### config.mk
export PLATFORM = ihp-sg13g2
export DESIGN_NAME = mem_arbiter
export DESIGN_NICKNAME = d
export VERILOG_FILES = /design/src/rtl/mem_arbiter.sv
export SDC_FILE = /design/constraint.sdc
export NUM_CORES = 1
export LEC_CHECK = 0
export ABC_AREA = 1
export BUFFER_PORTS_ARGS = -buffer_cell sg13g2_buf_4
export CORE_ASPECT_RATIO = 1.25
export CORE_MARGIN = 17
export CORE_UTILIZATION = 57
export CTS_BUF_LIST = sg13g2_buf_2 sg13g2_buf_4 sg13g2_buf_8
export DETAILED_ROUTE_END_ITERATION = 12
export PLACE_DENSITY = 0.95
export SLEW_MARGIN = 20
export SYNTH_ARGS = -nofsm -noshare
export SYNTH_HDL_FRONTEND = slang
export SYNTH_SLANG_ARGS = --single-unit
export TNS_END_PERCENT = 50
### constraint.sdc
create_clock -name clk -period 2.01 [get_ports clk]
set_input_delay 0.3015 -clock clk [delete_from_list [all_inputs] [get_ports clk]]
set_output_delay 0.3015 -clock clk [all_outputs]
set_load 0.005 [all_outputs]
### src/rtl/mem_arbiter.sv
// ---------------------------------------------------------------------------
// mem_arbiter
// Line-fill / write-back arbiter between the I stage (line reads) and the
// D stage (line reads and evictions) and one fixed-latency memory port.
// Exactly one requester owns the memory port at a time. The owner receives
// its line in a register and a one-cycle ack pulse when the access is done.
//
// Ports
//   clk        clock, rising edge
//   reset      asynchronous, active-low reset
//   i_req      I-side read request, held until i_ack
//   i_addr     I-side byte address
//   i_ack      one-cycle pulse, i_line valid
//   i_line     I-side returned line (registered)
//   d_req      D-side request, held until d_ack
//   d_we       D-side write enable (1 = write d_wline)
//   d_addr     D-side byte address
//   d_wline    D-side write line
//   d_ack      one-cycle pulse, D access complete
//   d_rline    D-side returned line (registered)
//   mem_req    high for LATENCY cycles per access
//   mem_we     memory write enable
//   mem_addr   line-aligned memory address
//   mem_wline  memory write data
//   mem_rline  memory read data, sampled on the last mem_req cycle
//   mem_busy   high whenever an access is in flight
//
// Configuration macro
//   MEM_ARBITER_RR_EN  defined: round-robin on simultaneous requests
//                      undefined: fixed priority, D wins ties
// ---------------------------------------------------------------------------
module mem_arbiter #(
    parameter int ADDRESS_SIZE = 32,
    parameter int LINE_SIZE    = 128,
    parameter int LATENCY      = 5
) (
    input  logic                    clk,
    input  logic                    reset,
    input  logic                    i_req,
    input  logic [ADDRESS_SIZE-1:0] i_addr,
    output logic                    i_ack,
    output logic [LINE_SIZE-1:0]    i_line,
    input  logic                    d_req,
    input  logic                    d_we,
    input  logic [ADDRESS_SIZE-1:0] d_addr,
    input  logic [LINE_SIZE-1:0]    d_wline,
    output logic                    d_ack,
    output logic [LINE_SIZE-1:0]    d_rline,
    output logic                    mem_req,
    output logic                    mem_we,
    output logic [ADDRESS_SIZE-1:0] mem_addr,
    output logic [LINE_SIZE-1:0]    mem_wline,
    input  logic [LINE_SIZE-1:0]    mem_rline,
    output logic                    mem_busy
);

    localparam logic [1:0] S_IDLE = 2'd0;
    localparam logic [1:0] S_WAIT = 2'd1;
    localparam logic [1:0] S_DONE = 2'd2;

    localparam int OFFSET_BITS = $clog2(LINE_SIZE / 8);
    localparam int CNT_W       = (LATENCY > 1) ? $clog2(LATENCY) : 1;

    localparam logic [ADDRESS_SIZE-1:0] ALIGN_MASK = {ADDRESS_SIZE{1'b1}} << OFFSET_BITS;
    localparam logic [CNT_W-1:0]        CNT_LOAD   = CNT_W'(LATENCY - 1);

    logic [1:0]              r_state;
    logic [CNT_W-1:0]        r_cnt;
    logic                    r_ownerD;
    logic [ADDRESS_SIZE-1:0] r_addr;
    logic                    r_we;
    logic [LINE_SIZE-1:0]    r_wline;
    logic [LINE_SIZE-1:0]    r_iLine;
    logic [LINE_SIZE-1:0]    r_dLine;

    logic                    w_grantD;
    logic                    w_inWait;

    // Grant decision in IDLE. r_ownerD doubles as "last side granted", so in
    // round-robin mode I wins a tie when D was served last (including the
    // first tie after reset, since the owner resets to D).
`ifdef MEM_ARBITER_RR_EN
    assign w_grantD = d_req & (~i_req | ~r_ownerD);
`else
    assign w_grantD = d_req;
`endif

    always_ff @(posedge clk or negedge reset) begin
        if (!reset) begin
            r_state  <= S_IDLE;
            r_cnt    <= '0;
            r_ownerD <= 1'b1;
            r_addr   <= '0;
            r_we     <= 1'b0;
            r_wline  <= '0;
            r_iLine  <= '0;
            r_dLine  <= '0;
        end else begin
            case (r_state)
                S_IDLE: begin
                    if (i_req || d_req) begin
                        r_ownerD <= w_grantD;
                        r_addr   <= (w_grantD ? d_addr : i_addr) & ALIGN_MASK;
                        r_we     <= w_grantD & d_we;
                        r_wline  <= w_grantD ? d_wline : '0;
                        r_cnt    <= CNT_LOAD;
                        r_state  <= S_WAIT;
                    end
                end
                S_WAIT: begin
                    if (r_cnt == '0) begin
                        // Writes leave both line registers untouched.
                        if (!r_we) begin
                            if (r_ownerD) begin
                                r_dLine <= mem_rline;
                            end else begin
                                r_iLine <= mem_rline;
                            end
                        end
                        r_state <= S_DONE;
                    end else begin
                        r_cnt <= r_cnt - 1'b1;
                    end
                end
                S_DONE: begin
                    r_state <= S_IDLE;
                end
                default: begin
                    r_state <= S_IDLE;
                end
            endcase
        end
    end

    // Memory-side outputs are decoded from state so an asynchronous reset
    // drops them immediately; data fields are zero outside an access.
    assign w_inWait  = (r_state == S_WAIT);
    assign mem_req   = w_inWait;
    assign mem_we    = w_inWait & r_we;
    assign mem_addr  = w_inWait ? r_addr : '0;
    assign mem_wline = w_inWait ? r_wline : '0;
    assign mem_busy  = (r_state != S_IDLE);

    assign i_ack   = (r_state == S_DONE) & ~r_ownerD;
    assign d_ack   = (r_state == S_DONE) &  r_ownerD;
    assign i_line  = r_iLine;
    assign d_rline = r_dLine;

endmodule

==> results of run 1 <==
-- layout by cell type, fill, tap and decap left out --
cell / instances
a21oi_1: 3
buf_1: 270
buf_2: 31
buf_4: 738
buf_8: 67
dfrbpq_1: 419
inv_1: 162
inv_2: 4
inv_4: 2
mux2_1: 28
nand2_1: 257
nand2_2: 421
nand3_1: 261
nor2_1: 161
nor2_2: 4
nor3_1: 2
nor3_2: 1
o21ai_1: 158
tielo: 4
-- cell usage after synthesis (2+ instances only) --
| library cell | instances |
|---|---|
| nand2_2 | 421 |
| dfrbpq_1 | 419 |
| nand3_1 | 261 |
| nand2_1 | 257 |
| inv_1 | 162 |
| nor2_1 | 161 |
| o21ai_1 | 158 |
| buf_16 | 47 |
| buf_2 | 46 |
| buf_4 | 31 |
| mux2_1 | 28 |
| buf_1 | 13 |
| buf_8 | 10 |
| inv_2 | 4 |
| nor2_2 | 4 |
| a21oi_1 | 3 |
| nor3_1 | 2 |
-- area by class of cell --
type | instances | area [sq um]
flip-flops and latches | 419 | 20530
fillers | 2169 | 15320
repair buffers | 1041 | 13000
multi-input cells | 1296 | 12030
clock buffers | 65 | 1533
inverters | 167 | 921.7
tie cells | 4 | 29.03
clock inverters | 1 | 10.89
-- per-stage QoR --
| step | instance area [sq um] | hold slack [ns] | std cells | total power (uW) | worst slack, ns |
|---|---|---|---|---|---|
| after global placement | 46500 | 0.2789 | 2927 | 30670 | 0.4529 |
| after floorplan | 36840 | 0.2720 | 2033 | 24960 | 1.030 |
| final | 48050 | 0.1564 | 2993 | 36370 | 0.1659 |
| after CTS | 48050 | 0.1232 | 2993 | 36140 | 0.08541 |
| after global routing | 48050 | 0.1166 | 2993 | 37780 | 0.04719 |
| after detailed placement | 46500 | 0.2817 | 2927 | 31550 | 0.3968 |
-- worst max-delay path, cell delays in order, from the launching register on --
cell      delay (ns)
dfrbpq_1        0.23
inv_1           0.08
nor2_2          0.11
inv_2           0.14
buf_1           0.16
buf_2           0.13
buf_1           0.15
nor2_1          0.11
buf_4           0.12
-- final timing paths --
kind,end,depth (start not counted)
max in group asynchronous,d_rline[68],4
worst min-delay path,r_wline[16],3
worst max-delay path,mem_addr[30],8
worst max register to register,r_addr[26],8
min in group asynchronous,r_wline[125],2
worst min register to register,d_rline[81],2
-- cell families after synthesis --
kind of cell | after synthesis | share of synthesized area [%]
AOI/OAI and AO/OA | 161 | 3.967
other | 1 | 0.01971
buffers and inverters | 314 | 11.55
and+or+nand+nor | 1107 | 27.33
muxes | 28 | 1.380
DFF | 419 | 55.75
-- metal layers --
| layer | global-route usage, % | vias to the layer above | routed length (um) |
|---|---|---|---|
| Metal1 | - | 8659 | - |
| Metal2 | 39.88 | 8966 | 50080 |
| Metal3 | 24.55 | 1102 | 46440 |
| Metal4 | 1.918 | 29 | 8865 |
| Metal5 | 0 | - | 121 |
-- report_power, final --
group	internal [uW]	switching [uW]	total (uW)
Clock	2380	2060	4450
Combinational	6370	7190	13600
Sequential	16800	1580	18400
-- sequential cells by signal (all words and copies together) (netlist names) --
name      count
r_we          1
r_ownerD      1
r_state       2
i_line      128
r_cnt         3
r_addr       28
r_wline     128
d_rline     128
==> qor.yml, run 1 <==
die_h_um: 318.1
area_growth_pct: 30.52
wirelength_mm: 105.5
clockRootBuffer: "buf_8"
hp-class: "in -> reg"
power_density_nw_per_um2: 756.8
syn_area_per_cell_sq_um: 18.14
layout_min_cycle_time_ns: 1.844
firstDrtPassIters: 5
place.gp.congestion: 0.6635
r2r_slack_ns: 0.38
tightest_slew_ns: 0.5457
netlist_instances: 2030
ys_seq_area_share_pct: 55.75
path_clk_slew_ns: 0.03
cts_sinks: 419
yosys_warnings: 1
mappedNetlistArea_sq_um: 36820
layout_worst_path_cycle_share_pct: 91.75
initial_utilization_pct: 58.09
max_freq_mhz: 542.3
diodes: 0
tap_cells: 0
grt_overflow_total: 0
fin_util_pct: 75.82
die_width_um: 261.3
post-dp-hpwl_mm: 86.03
status: "completed"
synthTopCellsByArea: "dfrbpq_1, nand2_2, nand3_1, buf_16, nand2_1"
hold_path.startpoint: "d_wline[16]"
grt_pass1_wl_mm: 153.8
drv_fanout: 0
static-leakage-power_uw: 1.496
cts_buffer_depth: 3
clk_latency_ns: 0.31
slew_viol_final: 0
postCtsSetupBuffers: 0
crit_path_start: "r_state[0]"
antenna_left: 0
ir_worst_vdd_uv: 18620
core_area_sq_um: 63370
tns_ns: 0
synth-seq-cells: 419
startpoint_type: "flop"
ys.flop_type: "dfrbpq_1"
via_count: 18760
ioPinCount: 746
grt_pass1_vias: 18600
crit_required_ns: 1.71
die_area_sq_um: 83130
finClkSkew_ns: 0.01273
drc: 0
io_buffers: 733
htreeDepth: 3
vias_per_cell: 6.267
yosys.area.top_type: "dfrbpq_1"
cp.arrival_ns: 1.54
grt_use_total_pct: 16.14
cts_tree: "done"
layout.nets: 3316
drt_iter0_drc: 1487
antenna_found_initial: 0
grt_max_degree: 9
drive_gt1_share_pct: 42.37
cap_violations: 0
worstSetupPathType: "reg -> out"
r2r_start: "r_state[0]"
numCtsBuffers: 62
hold_violations: 0
cts_resized: 0
rsz0062_at_grt: "false"
hold_buffers: 0
slew-limit-headroom_pct: 78.24
synth_top_area_share_pct: 55.75
wl_per_cell_um: 35.25
synth_cell_type_count: 20
finalSetupViolCount: 0
rows: 74
end_kind: "output port"
critPathMaxFanout: 8
No activity file was read; power rests on OpenSTA's default activity.
==> inputs of run 2 (changes only) <==
--- a/config.mk
+++ b/config.mk
@@ -12,6 +12,7 @@
 export CORE_UTILIZATION = 57
 export CTS_BUF_LIST = sg13g2_buf_2 sg13g2_buf_4 sg13g2_buf_8
 export DETAILED_ROUTE_END_ITERATION = 12
+export MAX_ROUTING_LAYER = Metal4
 export PLACE_DENSITY = 0.95
 export SLEW_MARGIN = 20
 export SYNTH_ARGS = -nofsm -noshare
==> run 2 against run 1 <==
Against the previous run: hold slack better by 0.0037 ns; sequential share of layout area stayed put; critical endpoint unchanged; via count decreased by 0.24%.
==> qor.yml, run 2 (synthesis gave the netlist of run 1 again) <==
clockRootBuffer: "buf_8"
ff2ff_path_depth: 8  # unchanged
die_area_sq_um: 83130  # unchanged
antenna_left: 0  # unchanged
worstSetupPathType: "reg -> out"
startpoint_type: "flop"
firstDrtPassIters: 5  # unchanged
tns_ns: 0  # unchanged
htreeDepth: 3  # unchanged
final_cell_mix: "buf_4, nand2_2, dfrbpq_1, buf_1, nand3_1"
cap_violations: 0  # unchanged
antenna_found_initial: 0  # unchanged
postCtsSetupBuffers: 0  # unchanged
drv_fanout: 0  # unchanged
layout_worst_path_cycle_share_pct: 92.31  # +0.56 points
cp_slowest_stage_delay_ns: 0.23  # about the same
fin_ws_ns: 0.1546  # -0.01125 ns
power_density_nw_per_um2: 756.6  # about the same
diodes: 0  # unchanged
cp_slowest_cell: "dfrbpq_1"
numCtsBuffers: 62  # unchanged
wirelength_mm: 105.5  # about the same
grt_overflow_total: 0  # unchanged
hold_violations: 0  # unchanged
via_count: 18710  # -0.24%
drt_iter0_drc: 1440  # -3.2%
die_h_um: 318.1  # unchanged
cp.arrival_ns: 1.55  # about the same
cts_resized: 0  # unchanged
final_common_cell: "buf_4"
core_area_sq_um: 63370  # unchanged
ioPinCount: 746  # unchanged
max_freq_mhz: 539.0  # -0.61%
drive_gt1_share_pct: 42.37  # unchanged
place.gp.congestion: 0.8413  # +27%
cts_buffer_depth: 3  # unchanged
cts_tree: "done"
initial_utilization_pct: 58.09  # unchanged
vias_per_cell: 6.252  # -0.24%
cp_num_buf_inv: 6  # unchanged
static-leakage-power_uw: 1.496  # unchanged
finClkSkew_ns: 0.01241  # -0.0003244 ns
status: "completed"
end_kind: "output port"
fin_util_pct: 75.82  # unchanged
hold_buffers: 0  # unchanged
grt_max_degree: 9  # unchanged
io_buffers: 733  # unchanged
critPathMaxFanout: 8  # unchanged
cpLargestDelayFamily: "buffers and inverters"
slew-limit-headroom_pct: 77.64  # -0.60 points
critical_path_depth: 8  # unchanged
tightest_slew_ns: 0.5607  # +0.01499 ns
layout.nets: 3316  # unchanged
rsz0062_at_grt: "false"
hold-worst-slack_ns: 0.1602  # +0.003747 ns
die_width_um: 261.3  # unchanged
finalSetupViolCount: 0  # unchanged
grt_pass1_wl_mm: 154.3  # +0.31%
hp-class: "in -> reg"
ir_worst_vdd_uv: 18360  # -1.4%
clk_latency_ns: 0.31  # about the same
wl_per_cell_um: 35.25  # about the same
power_uw: 36360  # about the same
grt_pass1_vias: 18720  # +0.65%
crit_top_cell: "buf_1"
hold_depth: 3  # unchanged
post-dp-hpwl_mm: 86.03  # unchanged
layout_min_cycle_time_ns: 1.855  # +0.01125 ns
rows: 74  # unchanged
tap_cells: 0  # unchanged
slew_viol_final: 0  # unchanged
path_clk_slew_ns: 0.03  # about the same
crit_required_ns: 1.71  # about the same
crit_chain: "inv_1 -> nor2_2 -> inv_2 -> buf_1 -> buf_2 -> buf_1 -> nor2_1 -> buf_4"
cts_sinks: 419  # unchanged
pre_cts_ws_ns: 0.3968  # unchanged
area_growth_pct: 30.52  # unchanged
grt_use_total_pct: 22.31  # +6.2 points
drc: 0  # unchanged
-- run 2: cell counts in the layout (fill, tap and decap cells not counted) --
Identical to the previous run, type by type.
-- run 2: worst min-delay path: cells and delay by family --
family	cells	cell delay, ns
and+or+nand+nor	1	0.04
AOI/OAI and AO/OA	1	0.04
buffers and inverters	1	0.06
-- run 2: final cells by class --
cell class / count / area [sq um]
timing repair buffer: 1041 / 13000
fill: 2169 / 15320
sequential: 419 / 20530
clock buffer: 65 / 1533
tie: 4 / 29.03
inverter: 167 / 921.7
multi-input combinational: 1296 / 12030
clock inverter: 1 / 10.89
-- run 2: stage by stage --
| step | instance area (sq um) | instances |
|---|---|---|
| 2_1_floorplan | 36840 | 2033 |
| 3_3_place_gp | 46500 | 2927 |
| 3_5_place_dp | 46500 | 2927 |
| 4_1_cts | 48050 | 2993 |
| 5_1_grt | 48050 | 2993 |
| 6_report | 48050 | 2993 |
-- run 2: report_power, final --
part	switching [uW]	internal (uW)
logic	7190	6370
registers	1570	16800
clock network	2050	2380
total	10800	25500
-- run 2: layer usage --
| metal | vias to the layer above | GRT usage (%) | wire length [um] |
|---|---|---|---|
| Metal2 | 8931 | 39.73 | 49880 |
| Metal1 | 8666 | - | - |
| Metal3 | 1114 | 24.56 | 46570 |
| Metal4 | 0 | 2.026 | 9063 |
| Metal5 | - | - | 0 |
-- run 2: path summary, 6_finish.rpt --
path,start,to,slack [ns]
setup / recovery,r_state[0],mem_addr[30],0.15
hold / removal,d_wline[16],r_wline[16],0.16
setup reg to reg,r_state[0],r_addr[8],0.37
hold reg to reg,d_rline[81],d_rline[81],0.29
max in group asynchronous,reset,i_line[72],0.99
min in group asynchronous,reset,r_wline[125],0.38
==> inputs of run 3 (changes only) <==
--- a/config.mk
+++ b/config.mk
@@ -9,8 +9,7 @@
 export BUFFER_PORTS_ARGS = -buffer_cell sg13g2_buf_4
 export CORE_ASPECT_RATIO = 1.25
 export CORE_MARGIN = 17
-export CORE_UTILIZATION = 57
-export CTS_BUF_LIST = sg13g2_buf_2 sg13g2_buf_4 sg13g2_buf_8
+export CORE_UTILIZATION = 56
 export DETAILED_ROUTE_END_ITERATION = 12
 export MAX_ROUTING_LAYER = Metal4
 export PLACE_DENSITY = 0.95
==> constraint.sdc (replaced) <==
create_clock -name clk -period 2.01 [get_ports clk]
set_input_delay 0.3015 -clock clk [delete_from_list [all_inputs] [get_ports clk]]
set_output_delay 0.3015 -clock clk [all_outputs]
set_load 0.01 [all_outputs]
==> run 3 against run 2 <==
Against the previous run: clock-buffer cell count up 1; maximum frequency about the same; design area increased by 2.8%; core utilization is 0.30 points higher; flip-flop and latch count did not move; die area grew 1.6%; clock skew increased by 0.00082 ns; sequential share of layout area down 1.2 points; power is 11% higher; largest power group unchanged.
==> qor.yml, run 3 (synthesis gave the netlist of run 1 again) <==
tightest_slew_ns: 0.4666  # -0.09405 ns
antenna_left: 0  # unchanged
swShare_pct: 30.58  # +0.84 points
static-leakage-power_uw: 1.564  # +4.5%
nFillCells: 2107  # -2.9%
io_buffers: 733  # unchanged
cp.arrival_ns: 1.55  # about the same
end_kind: "output port"
ioPinCount: 746  # unchanged
cap_violations: 0  # unchanged
grt_overflow_total: 0  # unchanged
clk_latency_ns: 0.28  # -0.03 ns
crit_required_ns: 1.71  # about the same
area_growth_pct: 34.22
final_cell_mix: "buf_4, nand2_2, dfrbpq_1, buf_1, nand3_1"
clockRootBuffer: "buf_16"
p_sw_uw: 12300  # +14%
die_area_sq_um: 84440  # +1.6%
power_frac_comb_pct: 36.0  # -1.3 points
grt_pass1_wl_mm: 165.7  # +7.4%
postCtsSetupBuffers: 0  # unchanged
power_uw: 40220  # +11%
wirelength_mm: 115.1  # +9.1%
vias_per_cell: 6.595  # +5.5%
ir_worst_vdd_uv: 23220  # +26%
layout.nets: 3311  # -0.15%
finClkSkew_ns: 0.01323  # +0.0008188 ns
antenna_found_initial: 0  # unchanged
route.metal3.wl_mm: 47.92  # +2.9%
firstDrtPassIters: 5  # unchanged
critPathMaxFanout: 8  # unchanged
drive_gt1_share_pct: 41.87  # -0.50 points
hp-class: "in -> reg"
cts_sinks: 419  # unchanged
place.gp.congestion: 0.8675  # +3.1%
core_area_sq_um: 64910  # +2.4%
rows: 75  # +1.4%
wl_per_cell_um: 38.53  # +9.3%
cts_buffer_depth: 3  # unchanged
post-dp-hpwl_mm: 85.62  # -0.47%
drc: 0  # unchanged
grt_max_degree: 9  # unchanged
drt_iter0_drc: 1958  # +36%
final_common_cell: "buf_4"
path_clk_slew_ns: 0.03  # about the same
grt_use_total_pct: 23.87  # +1.6 points
power_frac_seq_pct: 46.0  # -4.5 points
layout_min_cycle_time_ns: 1.855  # -0.00003200 ns
worstSetupPathType: "reg -> out"
slew_viol_final: 0  # unchanged
tap_cells: 0  # unchanged
final_cells: 2988  # -0.17%
status: "completed"
internal_power_uw: 27920  # +9.3%
diodes: 0  # unchanged
rsz0062_at_grt: "false"
slew-limit-headroom_pct: 81.39  # +3.8 points
finalSetupViolCount: 0  # unchanged
max_freq_mhz: 539.0  # about the same
cts_tree: "done"
drt-metal2-wl_mm: 55.57  # +11%
power_density_nw_per_um2: 814.0  # +7.6%
p_clk_share_pct: 18.1  # +5.9 points
initial_utilization_pct: 56.72  # -1.4 points
die_width_um: 263.3  # +0.77%
startpoint_type: "flop"
numCtsBuffers: 62  # unchanged
htreeDepth: 3  # unchanged
r2r_slack_ns: 0.29  # -0.08 ns
layout_worst_path_cycle_share_pct: 92.31  # about the same
hold_buffers: 0  # unchanged
tns_ns: 0  # unchanged
cts_resized: 0  # unchanged
grt_pass1_vias: 19290  # +3.1%
drv_fanout: 0  # unchanged
via_count: 19710  # +5.3%
die_h_um: 320.7  # +0.80%
dp_cells: 2922  # -0.17%
hold_violations: 0  # unchanged
metal4WireLength_mm: 11.63  # +28%
## run 3: area by class of cell
| class | count | area (sq um) | share of cell area (%) |
|---|---|---|---|
| clock buffer | 66 | 2994 | 6.059 |
| inverter | 167 | 921.7 | 1.865 |
| sequential | 419 | 20530 | 41.54 |
| multi-input combinational | 1296 | 12030 | 24.35 |
| timing repair buffer | 1036 | 12910 | 26.13 |
| tie | 4 | 29.03 | 0.05875 |
## run 3: worst paths after layout
kind | start | to | cells after the start
worst max-delay path | r_state[0] | mem_wline[84] | 8
worst min-delay path | d_wline[97] | r_wline[97] | 3
worst max register to register | r_state[1] | r_addr[27] | 8
worst min register to register | d_rline[76] | d_rline[76] | 2
max in group asynchronous | reset | i_line[73] | 4
min in group asynchronous | reset | i_line[40] | 2
## run 3: power groups by stage
stage | logic, uW | clock network, uW | registers (uW)
after floorplan | 7170 | 0 | 18500
after global placement | 13000 | 0 | 18200
after detailed placement | 13700 | 0 | 18400
after CTS | 14300 | 7250 | 18500
after global routing | 15300 | 7520 | 18700
final | 14500 | 7280 | 18500
## run 3: routing by layer
metal	share of wire, %	vias up	GRT usage (%)
Metal1	-	8653	-
Metal2	48	9580	43.55
Metal3	42	1472	24.94
Metal4	10	0	2.848
Metal5	0	-	-
## run 3: critical path: stages (launching register included)
cell and delay (ns):
dfrbpq_1 0.22, inv_1 0.08, nor2_2 0.11, inv_2 0.10, buf_2 0.16, buf_1 0.14, buf_1 0.19, nor2_1 0.13
buf_4 0.14
## run 3: metrics by stage
step / setup WS [ns] / area, sq um / utilization [%] / hold WS, ns
2_1_floorplan: 0.9736 / 36840 / - / 0.2795
3_3_place_gp: 0.3881 / 46420 / 71.51 / 0.2769
3_5_place_dp: 0.2901 / 46420 / 71.51 / 0.2814
4_1_cts: 0.1527 / 49410 / 76.13 / 0.1435
5_1_grt: 0.04304 / 49410 / 76.13 / 0.1371
6_report: 0.1547 / 49410 / 76.13 / 0.1863
